==> src/rtl/syn_fifo_ctrl_if.sv <==
// rtl/syn_fifo_ctrl_if.sv - requester, reader and FIFO-side signal bundle for syn_fifo_ctrl
// slave is the controller's view; master is the view of the logic around it.
interface syn_fifo_ctrl_if #(
  parameter int FIFO_ENTRIES = 1024,
  parameter int DATA_WIDTH   = 16
);
  localparam int LW = $clog2(FIFO_ENTRIES) + 1;

  logic [1:0]            wr_req_i;
  logic [DATA_WIDTH-1:0] wr_data0_i;
  logic [DATA_WIDTH-1:0] wr_data1_i;
  logic [1:0]            wr_gnt_o;
  logic                  rd_req_i;
  logic                  rd_valid_o;
  logic [DATA_WIDTH-1:0] rd_data_o;
  logic                  wr_o;
  logic                  rd_o;
  logic                  oe_o;
  logic                  daf_o;
  logic [DATA_WIDTH-1:0] data_in_o;
  logic [DATA_WIDTH-1:0] data_out_i;
  logic                  fifo_empty_i;
  logic                  fifo_full_i;
  logic                  half_full_i;
  logic                  af_ae_i;
  logic [LW-1:0]         level_o;
  logic                  ovf_o;
  logic                  udf_o;
  logic                  flag_err_o;

  modport slave (
    input  wr_req_i, wr_data0_i, wr_data1_i, rd_req_i, data_out_i,
           fifo_empty_i, fifo_full_i, half_full_i, af_ae_i,
    output wr_gnt_o, rd_valid_o, rd_data_o, wr_o, rd_o, oe_o, daf_o,
           data_in_o, level_o, ovf_o, udf_o, flag_err_o
  );

  modport master (
    output wr_req_i, wr_data0_i, wr_data1_i, rd_req_i, data_out_i,
           fifo_empty_i, fifo_full_i, half_full_i, af_ae_i,
    input  wr_gnt_o, rd_valid_o, rd_data_o, wr_o, rd_o, oe_o, daf_o,
           data_in_o, level_o, ovf_o, udf_o, flag_err_o
  );
endinterface

==> src/rtl/syn_fifo_ctrl.sv <==
// rtl/syn_fifo_ctrl.sv - two-requester write arbiter and read controller for an external flagged FIFO
// Programs the almost-full offset once after reset, then tracks occupancy and cross-checks the FIFO flags.
module syn_fifo_ctrl #(
  parameter int FIFO_ENTRIES = 1024,
  parameter int DATA_WIDTH   = 16,
  parameter int AF_OFFSET    = 16
) (
  input  logic           clk_i,
  input  logic           rst_n_i,
  syn_fifo_ctrl_if.slave bus
);
  localparam int LW = $clog2(FIFO_ENTRIES) + 1;
  localparam logic [LW-1:0] LVL_MAX  = LW'(FIFO_ENTRIES);
  localparam logic [LW-1:0] LVL_HALF = LW'(FIFO_ENTRIES / 2);

  typedef enum logic [1:0] {ST_CFG, ST_WAIT, ST_RUN} state_t;

  state_t                r_state;
  state_t                w_state_nxt;
  logic                  r_rr_ptr;
  logic [DATA_WIDTH-1:0] r_data_hold;
  logic [DATA_WIDTH-1:0] r_rd_data;
  logic                  r_rd_d;
  logic [LW-1:0]         r_level;
  logic                  r_ovf;
  logic                  r_udf;
  logic                  r_flag_err;
  logic                  r_chk_pend;

  logic [1:0]            w_gnt;
  logic                  w_run;
  logic                  w_daf;
  logic                  w_wr;
  logic                  w_rd;
  logic [DATA_WIDTH-1:0] w_data_in;
  logic [LW-1:0]         w_level_nxt;
  logic                  w_flag_mismatch;
  logic                  w_unused;

  always_ff @(posedge clk_i or negedge rst_n_i) begin
    if (!rst_n_i) r_state <= ST_CFG;
    else          r_state <= w_state_nxt;
  end

  // r_rr_ptr names the requester that wins the next contested cycle
  always_comb begin
    w_state_nxt = r_state;
    w_gnt       = 2'b00;
    w_daf       = 1'b0;
    w_run       = 1'b0;
    case (r_state)
      ST_CFG: begin
        w_daf       = rst_n_i;
        w_state_nxt = ST_WAIT;
      end
      ST_WAIT: w_state_nxt = ST_RUN;
      ST_RUN: begin
        w_run = 1'b1;
        if (!bus.fifo_full_i) begin
          case (bus.wr_req_i)
            2'b01:   w_gnt = 2'b01;
            2'b10:   w_gnt = 2'b10;
            2'b11:   w_gnt = r_rr_ptr ? 2'b10 : 2'b01;
            default: w_gnt = 2'b00;
          endcase
        end
      end
      default: w_state_nxt = ST_CFG;
    endcase
  end

  assign w_wr = |w_gnt;
  assign w_rd = w_run & bus.rd_req_i & ~bus.fifo_empty_i;

  always_comb begin
    w_data_in = r_data_hold;
    if (w_daf)         w_data_in = DATA_WIDTH'(AF_OFFSET);
    else if (w_gnt[1]) w_data_in = bus.wr_data1_i;
    else if (w_gnt[0]) w_data_in = bus.wr_data0_i;
  end

  always_comb begin
    w_level_nxt = r_level;
    if (w_wr && !w_rd && r_level != LVL_MAX)
      w_level_nxt = r_level + 1'b1;
    else if (w_rd && !w_wr && r_level != '0)
      w_level_nxt = r_level - 1'b1;
  end

  assign w_flag_mismatch = (bus.fifo_full_i  != (r_level == LVL_MAX)) |
                           (bus.fifo_empty_i != (r_level == '0)) |
                           (bus.half_full_i  != (r_level >= LVL_HALF));

  // flags are only trusted one cycle after the level moved, once the FIFO has caught up
  always_ff @(posedge clk_i or negedge rst_n_i) begin
    if (!rst_n_i) begin
      r_rr_ptr    <= 1'b0;
      r_data_hold <= '0;
      r_rd_data   <= '0;
      r_rd_d      <= 1'b0;
      r_level     <= '0;
      r_ovf       <= 1'b0;
      r_udf       <= 1'b0;
      r_flag_err  <= 1'b0;
      r_chk_pend  <= 1'b0;
    end else begin
      if (w_wr) r_rr_ptr <= w_gnt[0];
      r_data_hold <= w_data_in;
      r_rd_d      <= w_rd;
      if (w_rd) r_rd_data <= bus.data_out_i;
      r_level     <= w_level_nxt;
      r_chk_pend  <= (w_level_nxt != r_level);
      if (w_run && bus.fifo_full_i && (|bus.wr_req_i))    r_ovf <= 1'b1;
      if (w_run && bus.rd_req_i && bus.fifo_empty_i)       r_udf <= 1'b1;
      if (w_run && r_chk_pend && w_flag_mismatch)          r_flag_err <= 1'b1;
    end
  end

  assign w_unused       = bus.af_ae_i;
  assign bus.wr_gnt_o   = w_gnt;
  assign bus.wr_o       = w_wr;
  assign bus.rd_o       = w_rd;
  assign bus.oe_o       = w_rd | r_rd_d;
  assign bus.daf_o      = w_daf;
  assign bus.data_in_o  = w_data_in;
  assign bus.rd_valid_o = r_rd_d;
  assign bus.rd_data_o  = r_rd_data;
  assign bus.level_o    = r_level;
  assign bus.ovf_o      = r_ovf;
  assign bus.udf_o      = r_udf;
  assign bus.flag_err_o = r_flag_err;
endmodule

==> src/flat_wrapper.sv <==
// flat-port wrapper written by rule: the top's interface ports become plain ports
module syn_fifo_ctrl_flat 
#(
  parameter int FIFO_ENTRIES = 1024,
  parameter int DATA_WIDTH   = 16,
  parameter int AF_OFFSET    = 16
)
  (clk_i, rst_n_i, bus_wr_req_i, bus_wr_data0_i, bus_wr_data1_i, bus_rd_req_i, bus_data_out_i, bus_fifo_empty_i, bus_fifo_full_i, bus_half_full_i, bus_af_ae_i, bus_wr_gnt_o, bus_rd_valid_o, bus_rd_data_o, bus_wr_o, bus_rd_o, bus_oe_o, bus_daf_o, bus_data_in_o, bus_level_o, bus_ovf_o, bus_udf_o, bus_flag_err_o);
  syn_fifo_ctrl_if #(.FIFO_ENTRIES(FIFO_ENTRIES), .DATA_WIDTH(DATA_WIDTH)) bus_i ();
  input  logic clk_i;
  input  logic rst_n_i;
  input wire logic [$bits(bus_i.wr_req_i)-1:0] bus_wr_req_i;
  input wire logic [$bits(bus_i.wr_data0_i)-1:0] bus_wr_data0_i;
  input wire logic [$bits(bus_i.wr_data1_i)-1:0] bus_wr_data1_i;
  input wire logic [$bits(bus_i.rd_req_i)-1:0] bus_rd_req_i;
  input wire logic [$bits(bus_i.data_out_i)-1:0] bus_data_out_i;
  input wire logic [$bits(bus_i.fifo_empty_i)-1:0] bus_fifo_empty_i;
  input wire logic [$bits(bus_i.fifo_full_i)-1:0] bus_fifo_full_i;
  input wire logic [$bits(bus_i.half_full_i)-1:0] bus_half_full_i;
  input wire logic [$bits(bus_i.af_ae_i)-1:0] bus_af_ae_i;
  output wire logic [$bits(bus_i.wr_gnt_o)-1:0] bus_wr_gnt_o;
  output wire logic [$bits(bus_i.rd_valid_o)-1:0] bus_rd_valid_o;
  output wire logic [$bits(bus_i.rd_data_o)-1:0] bus_rd_data_o;
  output wire logic [$bits(bus_i.wr_o)-1:0] bus_wr_o;
  output wire logic [$bits(bus_i.rd_o)-1:0] bus_rd_o;
  output wire logic [$bits(bus_i.oe_o)-1:0] bus_oe_o;
  output wire logic [$bits(bus_i.daf_o)-1:0] bus_daf_o;
  output wire logic [$bits(bus_i.data_in_o)-1:0] bus_data_in_o;
  output wire logic [$bits(bus_i.level_o)-1:0] bus_level_o;
  output wire logic [$bits(bus_i.ovf_o)-1:0] bus_ovf_o;
  output wire logic [$bits(bus_i.udf_o)-1:0] bus_udf_o;
  output wire logic [$bits(bus_i.flag_err_o)-1:0] bus_flag_err_o;
  assign bus_i.wr_req_i = bus_wr_req_i;
  assign bus_i.wr_data0_i = bus_wr_data0_i;
  assign bus_i.wr_data1_i = bus_wr_data1_i;
  assign bus_i.rd_req_i = bus_rd_req_i;
  assign bus_i.data_out_i = bus_data_out_i;
  assign bus_i.fifo_empty_i = bus_fifo_empty_i;
  assign bus_i.fifo_full_i = bus_fifo_full_i;
  assign bus_i.half_full_i = bus_half_full_i;
  assign bus_i.af_ae_i = bus_af_ae_i;
  assign bus_wr_gnt_o = bus_i.wr_gnt_o;
  assign bus_rd_valid_o = bus_i.rd_valid_o;
  assign bus_rd_data_o = bus_i.rd_data_o;
  assign bus_wr_o = bus_i.wr_o;
  assign bus_rd_o = bus_i.rd_o;
  assign bus_oe_o = bus_i.oe_o;
  assign bus_daf_o = bus_i.daf_o;
  assign bus_data_in_o = bus_i.data_in_o;
  assign bus_level_o = bus_i.level_o;
  assign bus_ovf_o = bus_i.ovf_o;
  assign bus_udf_o = bus_i.udf_o;
  assign bus_flag_err_o = bus_i.flag_err_o;
  syn_fifo_ctrl #(.FIFO_ENTRIES(FIFO_ENTRIES), .DATA_WIDTH(DATA_WIDTH), .AF_OFFSET(AF_OFFSET)) u_core (.clk_i(clk_i), .rst_n_i(rst_n_i), .bus(bus_i));
endmodule
==> config.mk <==
export PLATFORM = ihp-sg13g2
export DESIGN_NAME = syn_fifo_ctrl_flat
export DESIGN_NICKNAME = d
export VERILOG_FILES = /design/src/rtl/syn_fifo_ctrl_if.sv /design/src/rtl/syn_fifo_ctrl.sv /design/src/flat_wrapper.sv
export SDC_FILE = /design/constraint.sdc
export NUM_CORES = 1
export LEC_CHECK = 0
export BUFFER_PORTS_ARGS = -buffer_cell sg13g2_buf_4
export CAP_MARGIN = 20
export CORE_MARGIN = 20
export CORE_UTILIZATION = 40
export CTS_BUF_LIST = sg13g2_buf_16
export DETAILED_ROUTE_END_ITERATION = 10
export HOLD_SLACK_MARGIN = 0.02
export PLACE_DENSITY = 0.67
export SLEW_MARGIN = 5
export SYNTH_ARGS = -nofsm -noshare
export SYNTH_HDL_FRONTEND = slang
export SYNTH_SLANG_ARGS = --single-unit
==> constraint.sdc <==
create_clock -name clk_i -period 1.3 [get_ports clk_i]
set_clock_uncertainty 0.05 [all_clocks]
set_input_delay 0.13 -clock clk_i [delete_from_list [all_inputs] [get_ports clk_i]]
set_output_delay 0.13 -clock clk_i [all_outputs]
set_load 0.01 [all_outputs]
==> results of run 1 <==
## per-layer routing
layer	vias up	routed length, um	global-route usage [%]
Metal1	1198	-	-
Metal2	998	5890	17.2
Metal3	20	5080	11.4
Metal4	0	120	0.171
Metal5	-	0	0
## where the power goes
part / switching, mW / internal (mW)
clock: 0.469 / 1.02
combinational: 0.619 / 0.772
sequential: 0.131 / 2.53
total: 1.22 / 4.32
## logic make-up (layout without fill, tap and decap cells)
family          count (synthesis)  in the layout
mux                            35             35
compound gates                 17             17
xor+xnor                        8              8
flops                          51             51
buf+inv                        17            176
simple gates                  113            113
## cell usage in the layout (no fill, tap or decap), types with 3 or more instances in the layout
cell type	instances
xor2_1	4
dfrbpq_1	51
o21ai_1	6
mux2_1	34
nor2_2	6
nor3_2	16
nand2b_1	3
nor3_1	6
xnor2_1	4
nand2_1	6
buf_1	33
nand4_1	6
or2_1	5
inv_1	9
nor2_1	35
a21o_1	4
buf_4	114
buf_16	9
a22oi_1	4
buf_2	8
nand3_1	11
and2_2	3
## sequential cells by signal, summed over array words and instances (netlist names)
signal and cells:
u_core.r_data_hold 16, u_core.bus.level_o 11, u_core.bus.flag_err_o 1, u_core.r_state 2
u_core.r_rr_ptr 1, u_core.bus.udf_o 1, u_core.r_chk_pend 1, u_core.bus.rd_data_o 16
u_core.bus.rd_valid_o 1, u_core.bus.ovf_o 1
## worst register-to-register path: cells and delay by family, from the launching register on
| family | cells | stage delay [ns] |
|---|---|---|
| DFF | 1 | 0.17 |
| buffers and inverters | 3 | 0.34 |
| AOI/OAI and AO/OA | 1 | 0.07 |
| and+or+nand+nor | 4 | 0.48 |
## area by class of cell
type / count / area share, %
multi-input combinational: 173 / 29.7
clock inverter: 5 / 0.385
timing repair buffer: 157 / 28.5
inverter: 5 / 0.410
clock buffer: 9 / 5.77
sequential: 51 / 35.3
## stage by stage
| stage | area, um2 | hold slack [ns] |
|---|---|---|
| 2_1_floorplan | 4630 | 0.177 |
| 3_3_place_gp | 6370 | 0.230 |
| 3_5_place_dp | 6370 | 0.232 |
| 4_1_cts | 6970 | 0.0940 |
| 5_1_grt | 7080 | 0.0969 |
| 6_report | 7080 | 0.103 |
## final timing paths
check | slack [ns] | cells after the start | to
min in group asynchronous | 0.13 | 1 | u_core.bus.udf_o$_DFFE_PN0P_
worst min-delay path | 0.10 | 3 | u_core.bus.udf_o$_DFFE_PN0P_
worst min register to register | 0.24 | 1 | u_core.bus.udf_o$_DFFE_PN0P_
worst max-delay path | -0.07 | 9 | bus_data_in_o[6]
worst max register to register | 0.06 | 8 | u_core.bus.level_o[2]$_DFF_PN0_
max in group asynchronous | 0.56 | 3 | u_core.bus.rd_data_o[0]$_DFFE_PN0P_
## what timing repair did
item	CTS	global route
pin swaps	2	6
setup buffers	5	6
setup endpoints to repair	18	26
resized for setup	21	15
==> metrics.yaml, run 1 <==
setup_path:
  cp-startpoint: "u_core.r_state[1]$_DFFE_PN0N_"
  crit_type: "reg2out"
  crit_path_cell_trace: "buf_1 > nand2b_2 > nor2_1 > nand3_1 > buf_2 > buf_4 > nor2_1 > nor3_2 > buf_4"
  crit_family: "buffers and inverters"
  path_buf_inv: 4
  r2r_start: "u_core.r_state[1]$_DFFE_PN0N_"
  cp_slowest_stage_delay_ns: 0.17
  endpoint_kind: "primary output"
  cp.arrival_ns: 1.19
  cp_slowest_cell: "dfrbpq_1"
  crit_required_ns: 1.12
  cp-start-kind: "flip-flop"
  cp_max_fo: 8
logic_synthesis:
  synth_comb_area_leader: "simple AND/OR/NAND/NOR gates"
  ys_ff_latch: 51
  synth_flop_cell: "dfrbpq_1"
  synthMuxAreaShare_pct: 13.7
  synth_common_cells: "51 x dfrbpq_1, 41 x nor2_1, 34 x mux2_1"
  yosysTopAreaCell: "dfrbpq_1"
  synth_cell_types: 34
  synth_simple_gate_area_share_pct: 22.2
  syn_area_um2: 4630
  syn_inst: 241
  ys_top_cells_by_area: "dfrbpq_1 54%, mux2_1 13%, nor2_1 6.4%, nor3_1 4.1%, nand3_1 2.2%"
  synth_xor_area_share_pct: 2.51
  synth.top_cell.area_share_pct: 53.9
  synth.most_common_cell: "dfrbpq_1"
  synth_compound_area_share_pct: 3.91
  synth.yosys.seq_area_share_pct: 53.9
  syn_area_per_cell_um2: 19.2
  syn_nets: 298
  yosysWarnings: 1
clocking:
  clock_latency_ns: 0.16
  cts_root_buffer: "buf_16"
  path_clk_slew_ns: 0.02
  cts_tree: "done"
  hold_buffers: 0
  cts_buffers: 9
  clkSinkCount: 51
  clockBufferDepth: 2
  htreeDepth: 3
floorplanning:
  rows: 27
  initial_core_util_pct: 42.4
  die_w_um: 148
  ios: 110
  die_h_um: 148
  die_area_um2: 21800
  taps: 0
  core_area_um2: 10900
worst_hold_path:
  worstHoldStart: "bus_rd_req_i"
  hp-class: "in2reg"
power_and_ir_drop:
  p_total_mw: 5.54
  vdd.ir_drop.worst_mv: 6.90
  power_density_nw_per_um2: 783
  p_leak_nw: 301
placed_design:
  dp_slack_ns: -0.000856
  io_buffers: 108
  place_inst: 375
  gp_congestion: 0.547
  dp_hpwl_mm: 8.77
timing:
  tns_ns: -0.336
  worst_pin_slew_ns: 0.233
  fin_crit_sh_pct: 106
  slew-limit-headroom_pct: 90.7
  final-setup-viol-count: 14
  setup_ws_ns: -0.0723
  final_hold_viol_count: 0
  slew_violations: 0
  clock.fmax_ghz: 0.729
  grt_setup_unrepaired: "true"
  drv_fanout: 0
  min_period_ns: 1.37
final_layout:
  nets: 454
  area_growth_pct: 52.8
  diodes: 0
  multi_input_area_um2: 2100
  fill_cells: 555
  post-route-util_pct: 64.8
  fin_cells: 400
  seqCellArea_um2: 2500
  drive_gt1_share_pct: 41.3
routing:
  routed_wl_mm: 11.1
  drtAntennaViolNets: 0
  dr.pass1.iters: 4
  drt_iter0_drc: 63
  vias_per_cell: 5.54
  wl_per_cell_um: 27.7
  drc: 0
  dr_total_vias: 2216
grt:
  gr-total-overflow: 0
  grt_pass1_wl_mm: 16.8
  track_usage_pct: 7.00
  grt_pass1_vias: 2397
  grt_max_degree: 9
  antenna_found_initial: 0
status:
  status: "complete, but fails checks"
  violations: "negative setup slack"
run:
  maxCapViolCount: 0
No activity file was read; power rests on OpenSTA's default activity.
==> run 2, diff against run 1 <==
--- a/config.mk
+++ b/config.mk
@@ -5,7 +5,7 @@
 export SDC_FILE = /design/constraint.sdc
 export NUM_CORES = 1
 export LEC_CHECK = 0
-export BUFFER_PORTS_ARGS = -buffer_cell sg13g2_buf_4
+export BUFFER_PORTS_ARGS = -buffer_cell sg13g2_buf_2
 export CAP_MARGIN = 20
 export CORE_MARGIN = 20
 export CORE_UTILIZATION = 40
==> metrics.yaml, run 2 (same netlist as run 1, synthesis figures left out) <==
grt:
  grt_pass1_wl_mm: 15.5  # -7.3%
  grt_max_degree: 9  # unchanged
  antenna_found_initial: 0  # unchanged
  grt_pass1_vias: 2336  # -2.5%
  gr-total-overflow: 0  # unchanged
  track_usage_pct: 6.42  # -0.58 points
final_layout:
  area_growth_pct: 42.9
  fill_cells: 585  # +5.4%
  final_common_cell: "buf_2"
  diodes: 0  # unchanged
  seqCellArea_um2: 2500  # +0.15%
  nets: 461  # +1.5%
  post-route-util_pct: 60.6  # -4.2 points
  drive_gt1_share_pct: 41.3  # about the same
  multi_input_area_um2: 2090  # -0.52%
  final_cell_mix: "118 x buf_2, 49 x dfrbpq_1, 37 x nor2_1"
timing:
  tns_ns: -0.719  # -0.383 ns
  setup_ws_ns: -0.0975  # -0.0252 ns
  drv_fanout: 0  # unchanged
  min_period_ns: 1.40  # +0.0252 ns
  final-setup-viol-count: 16  # +2
  final_hold_viol_count: 0  # unchanged
  slew_violations: 0  # unchanged
  grt_setup_unrepaired: "true"
  worst_pin_slew_ns: 0.273  # +0.0403 ns
  fin_crit_sh_pct: 108  # +1.9 points
  clock.fmax_ghz: 0.716  # -1.8%
  slew-limit-headroom_pct: 89.1  # -1.6 points
placed_design:
  dp_slack_ns: -0.0439  # -0.0431 ns
  io_buffers: 108  # unchanged
  gp_congestion: 0.553  # +1.1%
  dp_hpwl_mm: 8.51  # -3.0%
clocking:
  cts_buffers: 9  # unchanged
  clkSinkCount: 51  # unchanged
  htreeDepth: 3  # unchanged
  clockBufferDepth: 2  # unchanged
  cts_tree: "done"
  clock_latency_ns: 0.16  # about the same
  cts_root_buffer: "buf_16"
  path_clk_slew_ns: 0.02  # about the same
  hold_buffers: 0  # unchanged
setup_path:
  crit_type: "reg2out"
  endpoint_kind: "primary output"
  cp.arrival_ns: 1.22  # +0.03 ns
  crit_family: "simple AND/OR/NAND/NOR gates"
  crit_path_cell_trace: "nor2b_2 > nand4_1 > buf_8 > buf_8 > mux2_1 > mux2_1 > or2_1 > buf_2"
  cp_slowest_cell: "dfrbpq_2"
  path_buf_inv: 3  # -1
  cp-start-kind: "flip-flop"
  cp_slowest_stage_delay_ns: 0.19  # +0.02 ns
  cp_max_fo: 6  # -2
  crit_required_ns: 1.12  # about the same
  reg2reg_slack_ns: 0.07  # about the same
floorplanning:
  core_area_um2: 10900  # unchanged
  die_area_um2: 21800  # unchanged
  rows: 27  # unchanged
  taps: 0  # unchanged
  die_h_um: 148  # unchanged
  ios: 110  # unchanged
  initial_core_util_pct: 42.4  # unchanged
  die_w_um: 148  # unchanged
status:
  violations: "negative setup slack"
  status: "complete, but fails checks"
power_and_ir_drop:
  p_leak_nw: 319  # +5.9%
  power_density_nw_per_um2: 808  # +3.2%
  p_total_mw: 5.34  # -3.6%
  vdd.ir_drop.worst_mv: 14.7  # +110%
routing:
  dr.pass1.iters: 4  # unchanged
  drc: 0  # unchanged
  dr_total_vias: 2218  # +0.090%
  drtAntennaViolNets: 0  # unchanged
  drt_iter0_drc: 55  # -13%
  vias_per_cell: 5.45  # -1.6%
  routed_wl_mm: 10.6  # -4.0%
  wl_per_cell_um: 26.2  # -5.7%
worst_hold_path:
  hp-class: "in2reg"
run:
  maxCapViolCount: 0  # unchanged
[run 2: cell types whose count changed in the layout (fill, tap and decap cells not counted), sizes merged]
cell / before / now
buf: 166 / 173
[run 2: routing by layer]
| metal | track usage [%] | wire, um | up-vias |
|---|---|---|---|
| Metal1 | - | - | 1208 |
| Metal2 | 15.7 | 5580 | 986 |
| Metal3 | 10.6 | 4980 | 24 |
| Metal4 | 0 | 93 | 0 |
| Metal5 | 0 | 0 | - |
[run 2: through the flow]
step	instance area [um2]	hold slack (ns)	cells
detailed placement	5840	0.229	376
global route	6620	0.0936	407
global placement	5840	0.225	376
floorplan	4630	0.177	241
finish	6620	0.109	407
CTS	6500	0.0956	401
[run 2: area by class of cell]
cell class,count,area share [%]
Multi-Input combinational cell,173,31.6
Sequential cell,51,37.8
Timing Repair Buffer,164,23.5
Clock inverter,5,0.411
Inverter,5,0.494
Clock buffer,9,6.17
[run 2: path summary, 6_finish.rpt]
kind,startpoint,cells after the start,endpoint
worst max-delay path,u_core.r_state[1]$_DFFE_PN0N_,8,bus_data_in_o[4]
worst min-delay path,bus_rd_req_i,3,u_core.bus.udf_o$_DFFE_PN0P_
worst max register to register,u_core.r_state[1]$_DFFE_PN0N_,7,u_core.bus.level_o[3]$_DFF_PN0_
worst min register to register,u_core.bus.udf_o$_DFFE_PN0P_,1,u_core.bus.udf_o$_DFFE_PN0P_
max in group asynchronous,rst_n_i,4,u_core.r_data_hold[0]$_DFF_PN0_
min in group asynchronous,rst_n_i,2,u_core.bus.rd_data_o[15]$_DFFE_PN0P_
[run 2: worst register-to-register path: cells and delay by family, from the launching register on]
kind                   cells  stage delay [ns]
flip-flops                 1             0.19
XOR/XNOR                   1             0.13
AO/OA/AOI/OAI              1             0.17
buffers and inverters      2             0.20
AND/OR/NAND/NOR            3             0.38
[run 2: report_power, final]
| part | total [mW] | internal [mW] | switching (mW) |
|---|---|---|---|
| Clock | 1.48 | 1.02 | 0.458 |
| Sequential | 2.66 | 2.53 | 0.127 |
| Combinational | 1.21 | 0.610 | 0.599 |
| Total | 5.34 | 4.16 | 1.18 |
[run 2: timing repair]
item | CTS | global route
endpoints found under the setup margin | 18 | 22
pin swaps | 2 | 6
gates resized for setup | 24 | 11
setup buffers | 11 | 8
==> run 3, diff against run 2 <==
--- a/config.mk
+++ b/config.mk
@@ -13,6 +13,7 @@
 export DETAILED_ROUTE_END_ITERATION = 10
 export HOLD_SLACK_MARGIN = 0.02
 export PLACE_DENSITY = 0.67
+export REMOVE_ABC_BUFFERS = 1
 export SLEW_MARGIN = 5
 export SYNTH_ARGS = -nofsm -noshare
 export SYNTH_HDL_FRONTEND = slang
==> metrics.yaml, run 3 (same netlist as run 1, synthesis figures left out) <==
status:
  status: "complete, but fails checks"
  violations: "negative setup slack"
placed_design:
  gp_congestion: 0.538  # -2.6%
  dp_slack_ns: -0.0192  # +0.0247 ns
  place_inst: 375  # -0.27%
  dp_hpwl_mm: 8.76  # +3.0%
  io_buffers: 108  # unchanged
grt:
  grt_pass1_vias: 2325  # -0.47%
  track_usage_pct: 6.67  # +0.24 points
  antenna_found_initial: 0  # unchanged
  grt_pass1_wl_mm: 16.1  # +3.5%
  grt_max_degree: 9  # unchanged
  gr-total-overflow: 0  # unchanged
clocking:
  cts_tree: "done"
  cts_buffers: 9  # unchanged
  clockBufferDepth: 2  # unchanged
  path_clk_slew_ns: 0.02  # about the same
  htreeDepth: 3  # unchanged
  hold_buffers: 0  # unchanged
  clock_latency_ns: 0.16  # about the same
  clkSinkCount: 51  # unchanged
  cts_root_buffer: "buf_16"
worst_hold_path:
  hp-class: "in2reg"
power_and_ir_drop:
  p_int_mw: 4.14  # -0.45%
  p_comb_share_pct: 21.9  # -0.7 points
  vdd.ir_drop.worst_mv: 6.54  # -56%
  sequentialPowerShare_pct: 50.3  # +0.5 points
  switchingPower_mw: 1.18  # -0.23%
  p_leak_nw: 323  # +1.4%
  pwr-share-clk_pct: 27.8  # +0.2 points
  switching_share_pct: 22.2  # +0.039 points
  power_density_nw_per_um2: 811  # +0.45%
  p_total_mw: 5.32  # -0.40%
setup_path:
  reg2reg_slack_ns: 0.08  # about the same
  cp.arrival_ns: 1.19  # -0.03 ns
  path_buf_inv: 3  # unchanged
  crit_required_ns: 1.12  # about the same
  crit_path_cell_trace: "nor2b_2 > nand4_1 > buf_2 > buf_2 > mux2_1 > mux2_1 > or2_1 > buf_2"
  cp_common_cell: "buf_2"
  cp_slowest_stage_delay_ns: 0.18  # about the same
  cp_max_fo: 5  # -1
  crit_family: "simple AND/OR/NAND/NOR gates"
  cp-start-kind: "flip-flop"
  endpoint_kind: "primary output"
  cp_slowest_cell: "dfrbpq_2"
  crit_type: "reg2out"
routing:
  drtAntennaViolNets: 0  # unchanged
  dr_total_vias: 2262  # +2.0%
  drt-metal2-wl_mm: 6.10  # +9.3%
  vias_per_cell: 5.52  # +1.2%
  dr.pass1.iters: 4  # unchanged
  drt_iter0_drc: 66  # +20%
  wl_per_cell_um: 26.7  # +1.9%
  drc: 0  # unchanged
  metal4_length_um: 260  # +180%
  dr_wl_metal3_mm: 4.57  # -8.1%
  routed_wl_mm: 10.9  # +2.7%
timing:
  clock.fmax_ghz: 0.729  # +1.9%
  worst_pin_slew_ns: 0.228  # -0.0450 ns
  fin_crit_sh_pct: 105  # -2.0 points
  slew-limit-headroom_pct: 90.9  # +1.8 points
  drv_fanout: 0  # unchanged
  final_hold_viol_count: 0  # unchanged
  slew_violations: 0  # unchanged
  min_period_ns: 1.37  # -0.0264 ns
  setup_ws_ns: -0.0711  # +0.0264 ns
  final-setup-viol-count: 16  # unchanged
  grt_setup_unrepaired: "true"
final_layout:
  final_cell_mix: "119 x buf_2, 49 x dfrbpq_1, 40 x buf_1"
  fin_cells: 410  # +0.74%
  diodes: 0  # unchanged
  final_common_cell: "buf_2"
  nets: 464  # +0.65%
  area_growth_pct: 41.6
  drive_gt1_share_pct: 40.7  # -0.55 points
floorplanning:
  core_area_um2: 10900  # unchanged
  taps: 0  # unchanged
  die_area_um2: 21800  # unchanged
  die_h_um: 148  # unchanged
  die_w_um: 148  # unchanged
  rows: 27  # unchanged
  initial_core_util_pct: 42.4  # unchanged
  ios: 110  # unchanged
run:
  maxCapViolCount: 0  # unchanged
[run 3: cell types whose count changed in the layout (fill, tap and decap cells not counted), moves of 4 or more]
| cell | previous run | this run |
|---|---|---|
| buf_1 | 35 | 40 |
| buf_8 | 8 | 3 |
| nor2_1 | 37 | 33 |
| nor2_2 | 4 | 8 |
| nor3_1 | 6 | 10 |
| nor3_2 | 16 | 12 |
[run 3: final timing paths]
kind                                               start                                  end  depth (start not counted)
max                        u_core.r_state[1]$_DFFE_PN0N_                     bus_data_in_o[4]                          8
min                                         bus_rd_req_i         u_core.bus.udf_o$_DFFE_PN0P_                          3
max reg2reg                u_core.r_state[1]$_DFFE_PN0N_      u_core.bus.level_o[5]$_DFF_PN0_                          8
min reg2reg                 u_core.bus.udf_o$_DFFE_PN0P_         u_core.bus.udf_o$_DFFE_PN0P_                          1
max in group asynchronous                        rst_n_i  u_core.bus.rd_data_o[9]$_DFFE_PN0P_                          4
min in group asynchronous                        rst_n_i      u_core.bus.level_o[5]$_DFF_PN0_                          1
[run 3: repair_timing]
| action | CTS | global route |
|---|---|---|
| resized for setup | 23 | 10 |
| pin swaps | 3 | 7 |
| gates cloned | 0 | 0 |
| setup buffers | 16 | 9 |
| endpoints found under the setup margin | 17 | 21 |
[run 3: through the flow]
step / hold slack [ns] / utilization [%] / instance area [um2] / setup TNS [ns]
5_1_grt: 0.100 / 60.1 / 6560 / -1.92
3_3_place_gp: 0.223 / 53.1 / 5800 / 0
6_report: 0.0966 / 60.1 / 6560 / -0.543
3_5_place_dp: 0.229 / 53.1 / 5800 / -0.0582
4_1_cts: 0.0840 / 58.9 / 6430 / -0.827
2_1_floorplan: 0.177 / - / 4490 / -15.65
[run 3: area by class of cell]
cell class | count | area [um2]
inverter | 5 | 32.7
sequential | 51 | 2500
clock inverter | 5 | 27.2
multi-input combinational | 173 | 2080
timing repair buffer | 167 | 1510
clock buffer | 9 | 408
fill | 579 | 4360
[run 3: tightest hold or removal path: stages]
cell	delay (ns)
buf_2	0.06
nand3_1	0.04
nand2b_1	0.04
[run 3: routing by layer]
layer	track usage (%)	vias up	share of wire, %
Metal5	0	-	0
Metal1	-	1221	-
Metal4	0.192	0	2.4
Metal3	9.28	44	42
Metal2	18.4	997	56
[run 3: power by group through the flow]
| stage | sequential [mW] | clock [mW] | combinational [mW] |
|---|---|---|---|
| after global placement | 2.67 | 0 | 1.09 |
| after floorplan | 2.77 | 0 | 0.478 |
| after detailed placement | 2.69 | 0 | 1.11 |
| after global routing | 2.70 | 1.56 | 1.28 |
| final | 2.68 | 1.48 | 1.17 |
| after CTS | 2.68 | 1.50 | 1.15 |
